==> src/rtl/uart_core_cfg.sv <==
// uart_core_cfg: configurable full-duplex UART (5..8 data bits, optional parity, 1/2 stop bits, oversampled RX)
module uart_core_cfg #(
  parameter int CLK_FREQ   = 1000000,
  parameter int BAUD_RATE  = 9600,
  parameter int DATA_BITS  = 8,
  parameter int PARITY_EN  = 0,
  parameter int PARITY_ODD = 0,
  parameter int STOP_BITS  = 1,
  parameter int OVERSAMPLE = 16
) (
  input  logic                 clk,
  input  logic                 rst_n,
  input  logic                 tx_start,
  input  logic [DATA_BITS-1:0] tx_data,
  output logic                 tx,
  output logic                 tx_busy,
  output logic                 tx_done,
  input  logic                 rx,
  output logic [DATA_BITS-1:0] rx_data,
  output logic                 rx_valid,
  input  logic                 rx_ack,
  output logic                 rx_parity_err,
  output logic                 rx_frame_err,
  output logic                 rx_overrun
);
  localparam int DIV      = CLK_FREQ / (BAUD_RATE * OVERSAMPLE);
  localparam int BIT_CLKS = DIV * OVERSAMPLE;
  localparam int TCW      = $clog2(BIT_CLKS * STOP_BITS + 1);
  localparam int DCW      = $clog2(DIV + 1);
  localparam int KCW      = $clog2(OVERSAMPLE + 1);
  localparam int BCW      = $clog2(DATA_BITS + 1);
  localparam logic [TCW-1:0] BIT_LAST  = TCW'(BIT_CLKS - 1);
  localparam logic [TCW-1:0] STOP_LAST = TCW'(BIT_CLKS * STOP_BITS - 1);
  localparam logic [DCW-1:0] DIV_LAST  = DCW'(DIV - 1);
  localparam logic [KCW-1:0] HALF_LAST = KCW'(OVERSAMPLE / 2 - 1);
  localparam logic [KCW-1:0] OS_LAST   = KCW'(OVERSAMPLE - 1);
  localparam logic [BCW-1:0] DB_LAST   = BCW'(DATA_BITS - 1);
  localparam logic [2:0] S_IDLE = 3'd0, S_START = 3'd1, S_DATA = 3'd2, S_PAR = 3'd3, S_STOP = 3'd4, S_BRK = 3'd5;
  localparam logic [2:0] S_AFTER_DATA = (PARITY_EN != 0) ? S_PAR : S_STOP;
  localparam logic       ODD = (PARITY_ODD != 0);

  logic [2:0]           tx_st_q, tx_st_d;
  logic [TCW-1:0]       tx_cnt_q, tx_cnt_d;
  logic [BCW-1:0]       tx_bit_q, tx_bit_d;
  logic [DATA_BITS-1:0] tx_sh_q, tx_sh_d;
  logic                 tx_par_q, tx_par_d, tx_done_q, tx_done_d;

  always_comb begin
    tx_st_d   = tx_st_q;
    tx_cnt_d  = tx_cnt_q + 1'b1;
    tx_bit_d  = tx_bit_q;
    tx_sh_d   = tx_sh_q;
    tx_par_d  = tx_par_q;
    tx_done_d = 1'b0;
    case (tx_st_q)
      S_IDLE: begin
        tx_cnt_d = '0;
        if (tx_start) begin
          tx_st_d  = S_START;
          tx_sh_d  = tx_data;
          tx_par_d = (^tx_data) ^ ODD;
        end
      end
      S_START: if (tx_cnt_q == BIT_LAST) begin
        tx_st_d  = S_DATA;
        tx_cnt_d = '0;
        tx_bit_d = '0;
      end
      S_DATA: if (tx_cnt_q == BIT_LAST) begin
        tx_cnt_d = '0;
        tx_sh_d  = tx_sh_q >> 1;
        tx_bit_d = tx_bit_q + 1'b1;
        if (tx_bit_q == DB_LAST) tx_st_d = S_AFTER_DATA;
      end
      S_PAR: if (tx_cnt_q == BIT_LAST) begin
        tx_st_d  = S_STOP;
        tx_cnt_d = '0;
      end
      default: if (tx_cnt_q == STOP_LAST) begin
        tx_st_d   = S_IDLE;
        tx_done_d = 1'b1;
      end
    endcase
  end

  assign tx      = tx_st_q == S_START ? 1'b0 : tx_st_q == S_DATA ? tx_sh_q[0] : tx_st_q == S_PAR ? tx_par_q : 1'b1;
  assign tx_busy = tx_st_q != S_IDLE;
  assign tx_done = tx_done_q;

  logic                 rx_m_q, rx_s_q, tick, done, clr;
  logic [DCW-1:0]       div_q, div_d;
  logic [2:0]           rx_st_q, rx_st_d;
  logic [KCW-1:0]       rx_tk_q, rx_tk_d;
  logic [BCW-1:0]       rx_bit_q, rx_bit_d;
  logic [DATA_BITS-1:0] rx_sh_q, rx_sh_d, rx_data_q, rx_data_d;
  logic                 rx_pb_q, rx_pb_d, rx_valid_q, rx_valid_d;
  logic                 rx_perr_q, rx_perr_d, rx_ferr_q, rx_ferr_d, rx_ovr_q, rx_ovr_d;

  assign tick  = div_q == DIV_LAST;
  assign div_d = tick ? '0 : div_q + 1'b1;
  assign clr   = rx_ack & rx_valid_q;

  always_comb begin
    rx_st_d  = rx_st_q;
    rx_tk_d  = rx_tk_q;
    rx_bit_d = rx_bit_q;
    rx_sh_d  = rx_sh_q;
    rx_pb_d  = rx_pb_q;
    done     = 1'b0;
    if (tick) begin
      rx_tk_d = rx_tk_q + 1'b1;
      case (rx_st_q)
        S_IDLE: if (!rx_s_q) begin
          rx_st_d = S_START;
          rx_tk_d = '0;
        end
        S_START: if (rx_tk_q == HALF_LAST) begin
          rx_st_d  = rx_s_q ? S_IDLE : S_DATA;
          rx_tk_d  = '0;
          rx_bit_d = '0;
        end
        S_DATA: if (rx_tk_q == OS_LAST) begin
          rx_tk_d  = '0;
          rx_sh_d  = {rx_s_q, rx_sh_q[DATA_BITS-1:1]};
          rx_bit_d = rx_bit_q + 1'b1;
          if (rx_bit_q == DB_LAST) rx_st_d = S_AFTER_DATA;
        end
        S_PAR: if (rx_tk_q == OS_LAST) begin
          rx_tk_d = '0;
          rx_pb_d = rx_s_q;
          rx_st_d = S_STOP;
        end
        S_STOP: if (rx_tk_q == OS_LAST) begin
          done    = 1'b1;
          rx_st_d = rx_s_q ? S_IDLE : S_BRK;
        end
        default: if (rx_s_q) rx_st_d = S_IDLE;
      endcase
    end
  end

  // a completing frame always wins over a same-cycle acknowledge
  assign rx_data_d  = done ? rx_sh_q : rx_data_q;
  assign rx_valid_d = done | (rx_valid_q & ~rx_ack);
  assign rx_perr_d  = done ? (PARITY_EN != 0) & (rx_pb_q != ((^rx_sh_q) ^ ODD)) : rx_perr_q & ~clr;
  assign rx_ferr_d  = done ? ~rx_s_q : rx_ferr_q & ~clr;
  assign rx_ovr_d   = (rx_ovr_q & ~clr) | (done & rx_valid_q & ~rx_ack);

  assign rx_data       = rx_data_q;
  assign rx_valid      = rx_valid_q;
  assign rx_parity_err = rx_perr_q;
  assign rx_frame_err  = rx_ferr_q;
  assign rx_overrun    = rx_ovr_q;

  always_ff @(posedge clk or negedge rst_n)
    if (!rst_n) begin
      tx_st_q    <= S_IDLE;
      tx_cnt_q   <= '0;
      tx_bit_q   <= '0;
      tx_sh_q    <= '0;
      tx_par_q   <= 1'b0;
      tx_done_q  <= 1'b0;
      rx_m_q     <= 1'b1;
      rx_s_q     <= 1'b1;
      div_q      <= '0;
      rx_st_q    <= S_IDLE;
      rx_tk_q    <= '0;
      rx_bit_q   <= '0;
      rx_sh_q    <= '0;
      rx_pb_q    <= 1'b0;
      rx_data_q  <= '0;
      rx_valid_q <= 1'b0;
      rx_perr_q  <= 1'b0;
      rx_ferr_q  <= 1'b0;
      rx_ovr_q   <= 1'b0;
    end else begin
      tx_st_q    <= tx_st_d;
      tx_cnt_q   <= tx_cnt_d;
      tx_bit_q   <= tx_bit_d;
      tx_sh_q    <= tx_sh_d;
      tx_par_q   <= tx_par_d;
      tx_done_q  <= tx_done_d;
      rx_m_q     <= rx;
      rx_s_q     <= rx_m_q;
      div_q      <= div_d;
      rx_st_q    <= rx_st_d;
      rx_tk_q    <= rx_tk_d;
      rx_bit_q   <= rx_bit_d;
      rx_sh_q    <= rx_sh_d;
      rx_pb_q    <= rx_pb_d;
      rx_data_q  <= rx_data_d;
      rx_valid_q <= rx_valid_d;
      rx_perr_q  <= rx_perr_d;
      rx_ferr_q  <= rx_ferr_d;
      rx_ovr_q   <= rx_ovr_d;
    end
endmodule
==> config.mk <==
export PLATFORM = asap7
export DESIGN_NAME = uart_core_cfg
export DESIGN_NICKNAME = d
export VERILOG_FILES = /design/src/rtl/uart_core_cfg.sv
export SDC_FILE = /design/constraint.sdc
export NUM_CORES = 1
export LEC_CHECK = 0
export BUFFER_PORTS_ARGS = -buffer_cell BUFx4_ASAP7_75t_R
export CAP_MARGIN = 10
export CORE_MARGIN = 1
export CORE_UTILIZATION = 33
export CORNER = BC
export CTS_BUF_LIST = BUFx2_ASAP7_75t_R BUFx4_ASAP7_75t_R BUFx8_ASAP7_75t_R
export DETAILED_ROUTE_END_ITERATION = 10
export MAX_ROUTING_LAYER = M5
export SLEW_MARGIN = 30
export SYNTH_ARGS = -nofsm -noshare
export SYNTH_HDL_FRONTEND = slang
export SYNTH_SLANG_ARGS = --single-unit
==> constraint.sdc <==
# times in ps, capacitances in fF
create_clock -name clk -period 240 [get_ports clk]
set_input_delay 0 -clock clk [delete_from_list [all_inputs] [get_ports clk]]
set_output_delay 0 -clock clk [all_outputs]
set_load 1 [all_outputs]
* Word level (Yosys, flattened, before mapping) *
Cells that the tools add are included.

storage, ports and cells
  output and inout bits = 15
  flip-flop bits (word level) = 61
  word-level logic and storage cells = 121

cells by class
  equality and inequality tests = 24
  $add $sub $neg = 5
  reduce and logical (&&, ||, !) cells = 19
  multiplexer cells = 43
  bitwise operators = 12

operators with widths
  operator                                       number
  two-way mux 3 bit                              15
  != test 2 bit, second input constant           11
  two-way mux 4 bit                              4
  two-way mux 8 bit                              2
  one-hot mux 4 bit (2 select lines)             2
  one-hot mux 8 bit (2 select lines)             1
  two-way mux 5 bit                              3
  one-hot mux 3 bit (5 select lines)             1
  one-hot mux 5 bit (3 select lines)             1
  one-hot mux 7 bit (2 select lines)             1
  == test 3 x 2 -> 1 bit, second input constant  4
  one-hot mux 3 bit (4 select lines)             1
  two-way mux 1 bit                              10
  AND reduction 3 bit                            3
  adder 4 x 1 -> 4 bit, second input constant    2
  == test 4 x 3 -> 1 bit, second input constant  2
  AND reduction 8 bit                            1
  nonzero test 2 bit                             4
  XOR reduction 8 bit                            1
  adder 7 x 1 -> 7 bit, second input constant    1
  bitwise AND 1 bit                              7
  == test 7 bit, second input constant           1
  two-way mux 7 bit                              1
  == test 3 x 1 -> 1 bit, second input constant  2
  17 further kinds                               22

* Depth between registers and ports, before layout *
Gate-level depths: netlist of run 1.

  depth in word-level cells = 7
  mapped depth = 9
  depth with buffers taken out = 5

* Worst setup path after synthesis of run 1 *
No wires, ideal clock.

  path kind = register to register
  start point = register tx_cnt_q[0]
  end point = register tx_sh_q[4]
  setup slack = 22.4 ps
  period minus slack after synthesis = 217.6 ps
  library setup time = 14.6 ps
  arrival = 203.0 ps
  buffers on the path = 2
  cell stages (with the launch flop) = 8
  cells stage by stage = DFFASRHQNx1 -> OR4x2 -> OR4x2 -> OA21x2 -> BUFx6f -> BUFx12f -> NAND2x1 -> OA21x2

on the way
  word-level cells in the longest chain between the ends = 3

RTL lines
  item                           RTL line  text
  start, declared                43        logic [TCW-1:0] tx_cnt_q, tx_cnt_d;
  start signal, assigned         178       tx_cnt_q <= tx_cnt_d;
  == test 7 bit                  69        S_DATA: if (tx_cnt_q == BIT_LAST) begin
  != test 2 bit (no line)        --
  AND reduction 3 bit (no line)  --
  end signal, assigned           180       tx_sh_q <= tx_sh_d;
  end, declared                  45        logic [DATA_BITS-1:0] tx_sh_q, tx_sh_d;

No other way between the ends.
A chain may end at the register's enable or synchronous reset.

* Worst setup path after layout of run 1 *
  start point = register tx_cnt_q[1]
  end point = register tx_sh_q[7]

The elaborated chain is that of the path after synthesis.

==> impl_metrics.py, run 1 <==
metrics = {
    "outcome": {
        "outcome": "complete, no violations",
    },
    "power": {
        "power.ir.vdd_worst_mv": 3.20,
        "pleak_nw": 30.2,
        "power_density_nw_per_um2": 16700,
    },
    "floorplanning": {
        "effective_utilization_at_floorplan_pct": 33.8,
        "core-area_um2": 143,
        "floorplan.io_pins": 28,
        "die-width_um": 14.1,
        "vert_die_dim_um": 14.1,
        "core.rowCount": 44,
        "dieArea_um2": 199,
    },
    "setup_path": {
        "criticalPathCategory": "flop to flop",
        "worstSetupStartpointType": "flop",
        "critical_path.endpoint_type": "flop",
        "worst_endpoint_data_arrival_time_ps": 267,
        "crit_path_max_incr_delay_ps": 53,
        "crit_required_ps": 285,
        "path_cells": "OR4x2, OR4x2, OA21x2, AO32x1, BUFx2",
        "critical_path_peak_fanout": 15,
        "crit_path_frequent_cell": "OR4x2_ASAP7_75t_R",
        "regToRegSetupSlack_ps": 19,
        "critical-path-top-delay-family": "simple AND/OR/NAND/NOR gates",
        "slowest_stage": "DFFASRHQNx1_ASAP7_75t_R",
        "crit_buf_inv": 1,
    },
    "timing": {
        "hold_slack_final_ps": 3.95,
        "layout_worst_path_cycle_share_pct": 92.3,
        "clock_skew_ps": 3.16,
        "fmaxAchievable_ghz": 4.52,
        "number_of_pins_exceeding_their_max_slew_limit_in_the_final_report": 0,
        "grt_setup_unrepaired": "no",
        "summed_negative_setup_slack_over_all_endpoints_ps": 0,
        "min_tclk_post_route_ps": 221,
        "timing.final.hold_violations": 0,
        "setup_viol": 0,
        "timing_worst_slew_pin_value_ps": 199,
        "relSlewSlack_pct": 37.8,
    },
    "global_routing": {
        "globalRouteOverflowTotal": 0,
        "global_route_wire_length_before_repair_mm": 1.37,
        "grtUsagem4_pct": 2.35,
        "m2_usage_pct": 11.7,
        "m3_usage_pct": 10.6,
        "grt.total_usage_pct": 6.96,
        "grt_max_degree": 60,
        "vias_in_the_first_global_route": 3077,
        "top_usage_layer": "M2",
    },
    "logic_synthesis": {
        "synth-warning-count": 1,
        "synth.yosys.seq_area_share_pct": 47.8,
        "syn_inst": 328,
        "synth_top_area_share_pct": 47.8,
        "yosys.area.top_type": "DFFASRHQNx1_ASAP7_75t_R",
        "synth_area_per_cell_um2": 0.147,
        "postSynthRegisterBits": 61,
        "netlist-cell-type-count": 37,
        "post_synth_main_area_contributors": "DFFASRHQNx1_ASAP7_75t_R (48%), OA21x2_ASAP7_75t_R (6.1%), NAND2x1_ASAP7_75t_R (4.7%)",
        "synth_area_um2": 48.3,
    },
    "placement": {
        "post-place-cells": 497,
        "dp_hpwl_um": 543,
        "globalplace.congestion": 0.555,
        "io_buffers": 27,
    },
    "clock_network": {
        "tritoncts": "built",
        "clock_tree.htree_level_count": 3,
        "cts.path.max_buffers": 2,
        "cts_made_buffers": 9,
        "clock_latency_ps": 47,
        "clock_pin_slew_reported_for_the_worst_setup_and_hold_paths_after_clock_tree_synthesis_ps": 15,
        "buffer_count_from_post_cts_setup_fixing": 0,
        "cts_root_buffer": "BUFx4_ASAP7_75t_R",
        "cts_num_sinks": 61,
        "post_cts.resized_instances": 0,
    },
    "finish": {
        "layout-drive-gt1-share_pct": 34.4,
        "area.sequential_um2": 23.1,
        "fin_nets": 465,
        "fin_util_pct": 41.5,
        "layout.cells.most_common_list": "DFFASRHQNx1_ASAP7_75t_R (61), TIEHIx1_ASAP7_75t_R (61), INVx1_ASAP7_75t_R (40)",
        "fillerInstances": 700,
        "multi_input_comb_area_um2": 22.0,
        "layout-area-overhead-vs-synth_pct": 22.9,
        "antenna_cells_inserted": 0,
        "finalNonFillerCells": 545,
    },
    "flow_run": {
        "drv.max_cap_violation_count": 0,
    },
    "drt": {
        "drtIter0Drc": 56,
        "final_antenna_net_count": 0,
        "routed_wirelength_um": 775,
        "detail_route.wl_per_cell_um": 1.42,
        "route.vias.total": 3202,
        "route.detailed.drc": 0,
        "first_pass_iters": 4,
        "vias_per_cell": 5.88,
    },
    "worst_hold_path": {
        "worstHoldPathType": "primary input to flop",
    },
}
[state kept, by name, summed over array words and instances (netlist names)]
register / cells
tx_cnt_q: 7
div_q: 3
rx_parity_err: 1
rx_overrun: 1
rx_data: 8
rx_frame_err: 1
rx_m_q: 1
rx_valid: 1
tx_par_q: 1
rx_st_q: 3
rx_s_q: 1
rx_tk_q: 5
tx_bit_q: 4
tx_sh_q: 8
rx_bit_q: 4
tx_done: 1
rx_sh_q: 8
tx_st_q: 3
[timing repair]
| item | in CTS | in global routing |
|---|---|---|
| hold buffers | 32 | 0 |
| setup endpoints to repair | 0 | 0 |
| hold endpoints to repair | 76 | 0 |
[cell families after synthesis]
logic type             synth area share, %
other                               0.0905
AND/OR/NAND/NOR                       22.9
AO/OA/AOI/OAI                         19.0
flip-flops                            47.8
buffers and inverters                 6.48
XOR/XNOR                              3.65
[where the power goes]
part	internal, mW	switching, mW
Sequential	0.360	0.0586
Combinational	0.173	0.150
Clock	0.102	0.150
Total	0.636	0.359
[metrics by stage]
stage,cell area (µm²),setup slack (ps),power [mW]
final,59.4,18.5,0.994
after global routing,59.4,13.0,1.04
after CTS,59.4,19.7,1.00
after detailed placement,55.7,24.0,0.735
after global placement,55.7,26.7,0.733
after floorplan,51.0,22.4,0.687
[cell type report]
cell class	count	share of cell area (%)
Sequential cell	61	38.9
Inverter	41	3.04
Timing Repair Buffer	67	9.74
Clock inverter	7	0.834
Multi-Input combinational cell	211	37.1
Tie cell	61	4.49
Tap cell	88	4.32
Clock buffer	9	1.55
[metal layers]
layer	wire [µm]	share of wire, %
M6	0	0
M7	0	0
M4	44	5.7
M3	380	49
M2	333	43
M5	16	2.1
[cell usage after synthesis, drive strengths merged]
cell and count:
BUF 14, NOR3 2, AO211 2, AO31 1, NAND2 26, AO32 3
OA211 2, AO22 1, OAI22 1, OA31 2, INV 41, AND4 2
AND2 17, NOR2 18, OA21 29, AO21 23, AOI21 10, TIEHI 1
NAND3 3, OR5 1, AND3 19, OR4 7, OAI21 9, XOR2 3
AND5 3, DFFASRHQN 61, OR3 15, OR2 4, XNOR2 8
[worst paths after layout]
path,start,end,cells past startpoint
max,tx_cnt_q[1]$_DFF_PN0_,tx_sh_q[7]$_DFFE_PN0P_,5
min,rx,rx_m_q$_DFF_PN1_,5
min reg2reg,rx_m_q$_DFF_PN1_,rx_s_q$_DFF_PN1_,1
min in group asynchronous,rst_n,rx_s_q$_DFF_PN1_,6
max reg2reg,tx_cnt_q[1]$_DFF_PN0_,tx_sh_q[7]$_DFFE_PN0P_,5
max in group asynchronous,rst_n,tx_sh_q[7]$_DFFE_PN0P_,6
[worst reg2reg max path, stage by stage, from the launching register on]
cell,delay [ps]
DFFASRHQNx1_ASAP7_75t_R,53
OR4x2_ASAP7_75t_R,44
OR4x2_ASAP7_75t_R,40
OA21x2_ASAP7_75t_R,36
AO32x1_ASAP7_75t_R,32
BUFx2_ASAP7_75t_R,14
(Power assumes the default switching activity.)
==> run 2: changes to the inputs <==
Settings changed: HOLD_SLACK_MARGIN from default to 5.0.
==> run 2 against run 1 <==
  * Critical endpoint unchanged
  * Worst setup slack hardly changed
  * Clock power hardly changed
  * Sequential cell count stayed put
  * Sequential power hardly changed
  * Critical path type unchanged
==> impl_metrics.py, run 2 (synthesized netlist as in run 1, its figures left out) <==
metrics = {
    "outcome": {
        "outcome": "complete, no violations",
    },
    "floorplanning": {
        "core.rowCount": 44,
        "dieArea_um2": 199,
        "vert_die_dim_um": 14.1,
        "core-area_um2": 143,
        "floorplan.io_pins": 28,
        "die-width_um": 14.1,
        "effective_utilization_at_floorplan_pct": 33.8,
    },
    "global_routing": {
        "global_route_wire_length_before_repair_mm": 1.35,
        "grt_max_degree": 62,
        "globalRouteOverflowTotal": 0,
        "vias_in_the_first_global_route": 3090,
        "grt.total_usage_pct": 6.84,
    },
    "power": {
        "part_of_the_total_power_dissipated_in_combinational_logic_pct": 32.8,
        "pleak_nw": 30.9,
        "sw_frac_of_total_pct": 36.0,
        "power_density_nw_per_um2": 16600,
        "p_seq_share_pct": 41.9,
        "power.ir.vdd_worst_mv": 3.21,
        "int_power_mw": 0.640,
        "clock_power_share_pct": 25.3,
        "power.total_mw": 0.999,
        "switchingPower_mw": 0.360,
    },
    "timing": {
        "timing_worst_slew_pin_value_ps": 64.7,
        "setup_viol": 0,
        "min_tclk_post_route_ps": 221,
        "layout_worst_path_cycle_share_pct": 92.3,
        "timing.final.hold_violations": 0,
        "number_of_pins_exceeding_their_max_slew_limit_in_the_final_report": 0,
        "clock_skew_ps": 3.07,
        "grt_setup_unrepaired": "no",
        "fmaxAchievable_ghz": 4.52,
        "relSlewSlack_pct": 79.8,
        "summed_negative_setup_slack_over_all_endpoints_ps": 0,
    },
    "drt": {
        "vias_per_cell": 5.87,
        "route.vias.total": 3217,
        "detail_route.wl_per_cell_um": 1.40,
        "drtIter0Drc": 50,
        "m2_length_um": 331,
        "maxUsedRoutingLayer": "M5",
        "m4RoutedLength_um": 45,
        "final_antenna_net_count": 0,
        "m3RoutedLength_um": 376,
        "routed_wirelength_um": 769,
        "first_pass_iters": 4,
        "route.detailed.drc": 0,
    },
    "setup_path": {
        "criticalPathCategory": "flop to flop",
        "critical_path.endpoint_type": "flop",
        "worst_endpoint_data_arrival_time_ps": 266,
        "worstSetupStartpointType": "flop",
        "critical_path_peak_fanout": 15,
        "crit_required_ps": 285,
    },
    "clock_network": {
        "buffer_count_from_post_cts_setup_fixing": 0,
        "cts_root_buffer": "BUFx4_ASAP7_75t_R",
        "cts.path.max_buffers": 2,
        "tritoncts": "built",
        "clock_tree.htree_level_count": 3,
        "cts_num_sinks": 61,
        "clock_latency_ps": 47,
        "clock_pin_slew_reported_for_the_worst_setup_and_hold_paths_after_clock_tree_synthesis_ps": 15,
        "cts_made_buffers": 9,
    },
    "finish": {
        "layout.cells.most_common_list": "DFFASRHQNx1_ASAP7_75t_R (61), TIEHIx1_ASAP7_75t_R (61), INVx1_ASAP7_75t_R (40)",
        "finalNonFillerCells": 548,
        "layout-area-overhead-vs-synth_pct": 24.4,
        "fin_nets": 468,
        "antenna_cells_inserted": 0,
        "layout-drive-gt1-share_pct": 34.8,
    },
    "placement": {
        "dp_hpwl_um": 543,
        "post-place-cells": 497,
        "io_buffers": 27,
        "globalplace.congestion": 0.555,
    },
    "worst_hold_path": {
        "worstHoldPathType": "primary input to flop",
    },
    "flow_run": {
        "drv.max_cap_violation_count": 0,
    },
}
[run 2: layer usage]
metal	vias to the layer above	global-route usage [%]
M5	0	1.61
M4	17	2.33
M3	87	10.3
M7	-	-
M6	0	-
M1	1290	-
M2	1823	11.4
[run 2: layout make-up]
| class | count | area [µm²] |
|---|---|---|
| Tie cell | 61 | 2.67 |
| Fill cell | 696 | 82.9 |
| Multi-Input combinational cell | 211 | 22.0 |
| Inverter | 41 | 1.81 |
| Clock inverter | 7 | 0.496 |
| Timing Repair Buffer | 70 | 6.50 |
| Sequential cell | 61 | 23.1 |
| Clock buffer | 9 | 0.919 |
| Tap cell | 88 | 2.57 |
[run 2: repair_timing]
item | in CTS | in global routing
hold buffers | 30 | 3
hold endpoints to repair | 76 | 14
gates resized for setup | 0 | 0
[run 2: path summary, 6_finish.rpt]
| check | from | end | slack [ps] | cells after the start |
|---|---|---|---|---|
| worst min-delay path | tx_data[7] | tx_sh_q[7]$_DFFE_PN0P_ | 9 | 5 |
| min in group asynchronous | rst_n | rx_data[1]$_DFFE_PN0P_ | 18 | 6 |
| worst min register to register | rx_m_q$_DFF_PN1_ | rx_s_q$_DFF_PN1_ | 29 | 1 |
| max in group asynchronous | rst_n | tx_sh_q[1]$_DFFE_PN0P_ | 149 | 8 |
| worst max register to register | tx_cnt_q[1]$_DFF_PN0_ | tx_sh_q[7]$_DFFE_PN0P_ | 19 | 5 |
| worst max-delay path | tx_cnt_q[1]$_DFF_PN0_ | tx_sh_q[7]$_DFFE_PN0P_ | 19 | 5 |
[run 2: stage by stage]
stage               util (%)  setup WS [ps]  hold slack, ps  instance area, µm²
finish                  42.0           18.5            9.32                60.1
global route            42.0           13.0            6.31                60.1
CTS                     41.4           19.7            7.31                59.3
detailed placement      38.9           24.0            6.36                55.7
global placement        38.9           26.7            6.35                55.7
floorplan                  -           22.4           -25.8                51.0
[run 2: worst max-delay path, cell delays in order, from the launching register on]
cell                     delay (ps)
DFFASRHQNx1_ASAP7_75t_R          53
OR4x2_ASAP7_75t_R                44
OR4x2_ASAP7_75t_R                40
OA21x2_ASAP7_75t_R               36
AO32x1_ASAP7_75t_R               31
BUFx2_ASAP7_75t_R                14
[run 2: power by group through the flow]
stage | Combinational, mW | Sequential [mW] | Clock (mW)
finish | 0.328 | 0.419 | 0.253
global placement | 0.307 | 0.425 | 0
CTS | 0.322 | 0.420 | 0.260
floorplan | 0.267 | 0.420 | 0
global route | 0.344 | 0.424 | 0.273
detailed placement | 0.309 | 0.426 | 0
==> run 3: changes to the inputs <==
Settings changed: CTS_CLUSTER_DIAMETER from default to 20, REMOVE_ABC_BUFFERS from default to 1, SLEW_MARGIN 30 to default.
==> run 3 against run 2 <==
  * Sequential share of layout area rose by 0.32 points
  * Cell area fell by 0.82%
  * Core utilization fell by 0.35 points
  * Clock power rose by 2%
  * Maximum frequency fell by 0.83%
  * Power rose by 0.59%
  * Die area did not move
  * Worst setup slack got worse by 1.9 ps
  * Critical path depth did not move
  * Via count fell by 0.53%
  * Largest power group unchanged
==> impl_metrics.py, run 3 (synthesized netlist as in run 1, its figures left out) <==
metrics = {
    "finish": {
        "fillerInstances": 712,
        "fin_nets": 468,
        "final_cell_area_um2": 59.6,
        "finalNonFillerCells": 545,
        "area.sequential_um2": 23.1,
        "layout-area-overhead-vs-synth_pct": 23.3,
        "antenna_cells_inserted": 0,
        "layout.cells.most_common_list": "DFFASRHQNx1_ASAP7_75t_R (61), TIEHIx1_ASAP7_75t_R (61), INVx1_ASAP7_75t_R (40)",
        "layout-drive-gt1-share_pct": 34.4,
        "multi_input_comb_area_um2": 22.0,
    },
    "floorplanning": {
        "core.rowCount": 44,
        "effective_utilization_at_floorplan_pct": 33.8,
        "core-area_um2": 143,
        "dieArea_um2": 199,
        "vert_die_dim_um": 14.1,
        "die-width_um": 14.1,
        "floorplan.io_pins": 28,
    },
    "timing": {
        "timing_worst_slew_pin_value_ps": 201,
        "min_tclk_post_route_ps": 223,
        "grt_setup_unrepaired": "no",
        "layout_worst_path_cycle_share_pct": 93.1,
        "number_of_pins_exceeding_their_max_slew_limit_in_the_final_report": 0,
        "clock_skew_ps": 2.78,
        "relSlewSlack_pct": 37.3,
        "summed_negative_setup_slack_over_all_endpoints_ps": 0,
        "fin_ws_ps": 16.7,
        "timing.final.hold_violations": 0,
        "fmaxAchievable_ghz": 4.48,
        "setup_viol": 0,
    },
    "drt": {
        "drtIter0Drc": 74,
        "first_pass_iters": 3,
        "final_antenna_net_count": 0,
        "vias_per_cell": 5.87,
        "routed_wirelength_um": 795,
        "route.vias.total": 3200,
        "detail_route.wl_per_cell_um": 1.46,
        "route.detailed.drc": 0,
    },
    "clock_network": {
        "clock_latency_ps": 45,
        "tritoncts": "built",
        "clock_pin_slew_reported_for_the_worst_setup_and_hold_paths_after_clock_tree_synthesis_ps": 15,
        "cts_made_buffers": 9,
        "cts_root_buffer": "BUFx4_ASAP7_75t_R",
        "cts.path.max_buffers": 2,
        "buffer_count_from_post_cts_setup_fixing": 0,
        "clock_tree.htree_level_count": 3,
        "cts_num_sinks": 61,
    },
    "placement": {
        "place_area_um2": 55.8,
        "globalplace.congestion": 0.555,
        "io_buffers": 27,
        "post-place-cells": 498,
        "dp_worst_setup_slack_ps": 24.5,
        "dp_hpwl_um": 546,
    },
    "setup_path": {
        "crit_required_ps": 281,
        "worst_endpoint_data_arrival_time_ps": 265,
        "worstSetupStartpointType": "flop",
        "critical_path.endpoint_type": "flop",
        "critical_path_peak_fanout": 15,
        "criticalPathCategory": "flop to flop",
    },
    "global_routing": {
        "global_route_wire_length_before_repair_mm": 1.37,
        "grt.total_usage_pct": 6.92,
        "grt_max_degree": 60,
        "vias_in_the_first_global_route": 3033,
        "globalRouteOverflowTotal": 0,
    },
    "outcome": {
        "outcome": "complete, no violations",
    },
    "power": {
        "power_density_nw_per_um2": 16900,
        "pleak_nw": 30.5,
        "power.ir.vdd_worst_mv": 3.62,
    },
    "flow_run": {
        "drv.max_cap_violation_count": 0,
    },
    "worst_hold_path": {
        "worstHoldPathType": "primary input to flop",
    },
}
-- run 3: cell types whose count changed in the layout (fill, tap and decap cells not counted) --
cell and change:
BUFx3_ASAP7_75t_R +1, BUFx2_ASAP7_75t_R +1, INVx5_ASAP7_75t_R -1, INVx2_ASAP7_75t_R -3, BUFx16f_ASAP7_75t_R -2, BUFx8_ASAP7_75t_R +2, INVx4_ASAP7_75t_R -1
-- run 3: metrics by stage --
step,util [%],hold WS [ps],power [mW]
after floorplan,-,-25.8,0.677
after global placement,39.0,6.26,0.734
after detailed placement,39.0,6.45,0.737
after CTS,41.6,5.98,1.01
after global routing,41.7,8.53,1.05
final,41.7,11.5,1.00
-- run 3: critical path, cell delays in order (launching register included) --
cell and delay, ps:
DFFASRHQNx1_ASAP7_75t_R 53, OR4x2_ASAP7_75t_R 44, OR4x2_ASAP7_75t_R 40, OA21x2_ASAP7_75t_R 36
AO32x1_ASAP7_75t_R 31, BUFx2_ASAP7_75t_R 14
-- run 3: metal layers --
layer | global-route usage, % | routed length [µm] | part of all wire [%] | up-vias
M1 | - | - | - | 1287
M2 | 12.0 | 325 | 41 | 1793
M3 | 10.2 | 395 | 50 | 107
M4 | 2.25 | 58 | 7.3 | 13
M5 | 1.58 | 15 | 1.9 | 0
M6 | - | 0 | 0 | 0
M7 | - | 0 | 0 | -
-- run 3: final timing paths --
path | from | end | slack [ps] | cells after the start
min in group asynchronous | rst_n | rx_m_q$_DFF_PN1_ | 14 | 6
worst max register to register | tx_cnt_q[1]$_DFF_PN0_ | tx_sh_q[7]$_DFFE_PN0P_ | 17 | 5
worst max-delay path | tx_cnt_q[1]$_DFF_PN0_ | tx_sh_q[7]$_DFFE_PN0P_ | 17 | 5
worst min register to register | rx_m_q$_DFF_PN1_ | rx_s_q$_DFF_PN1_ | 34 | 1
max in group asynchronous | rst_n | tx_sh_q[2]$_DFFE_PN0P_ | 139 | 6
worst min-delay path | tx_data[7] | tx_sh_q[7]$_DFFE_PN0P_ | 11 | 5
-- run 3: final cells by class --
class	instances	area share, %
clock buffers	11	2.13
clock inverters	2	0.220
inverters	41	3.03
multi-input cells	211	37.0
flip-flops and latches	61	38.8
well taps	88	4.30
tie cells	61	4.47
repair buffers	70	10.1
-- run 3: power by group --
part,internal [mW],switching (mW),leakage (nW)
Combinational,0.174,0.152,22.8
Clock,0.130,0.129,1.07
Sequential,0.361,0.0584,6.57
Total,0.665,0.340,30.5
-- run 3: timing repair --
item / 4_1_cts / 5_1_grt
endpoints found under the setup margin: 0 / 0
hold endpoints to repair: 76 / 1
hold buffers: 33 / 1
resized for setup: 0 / 0
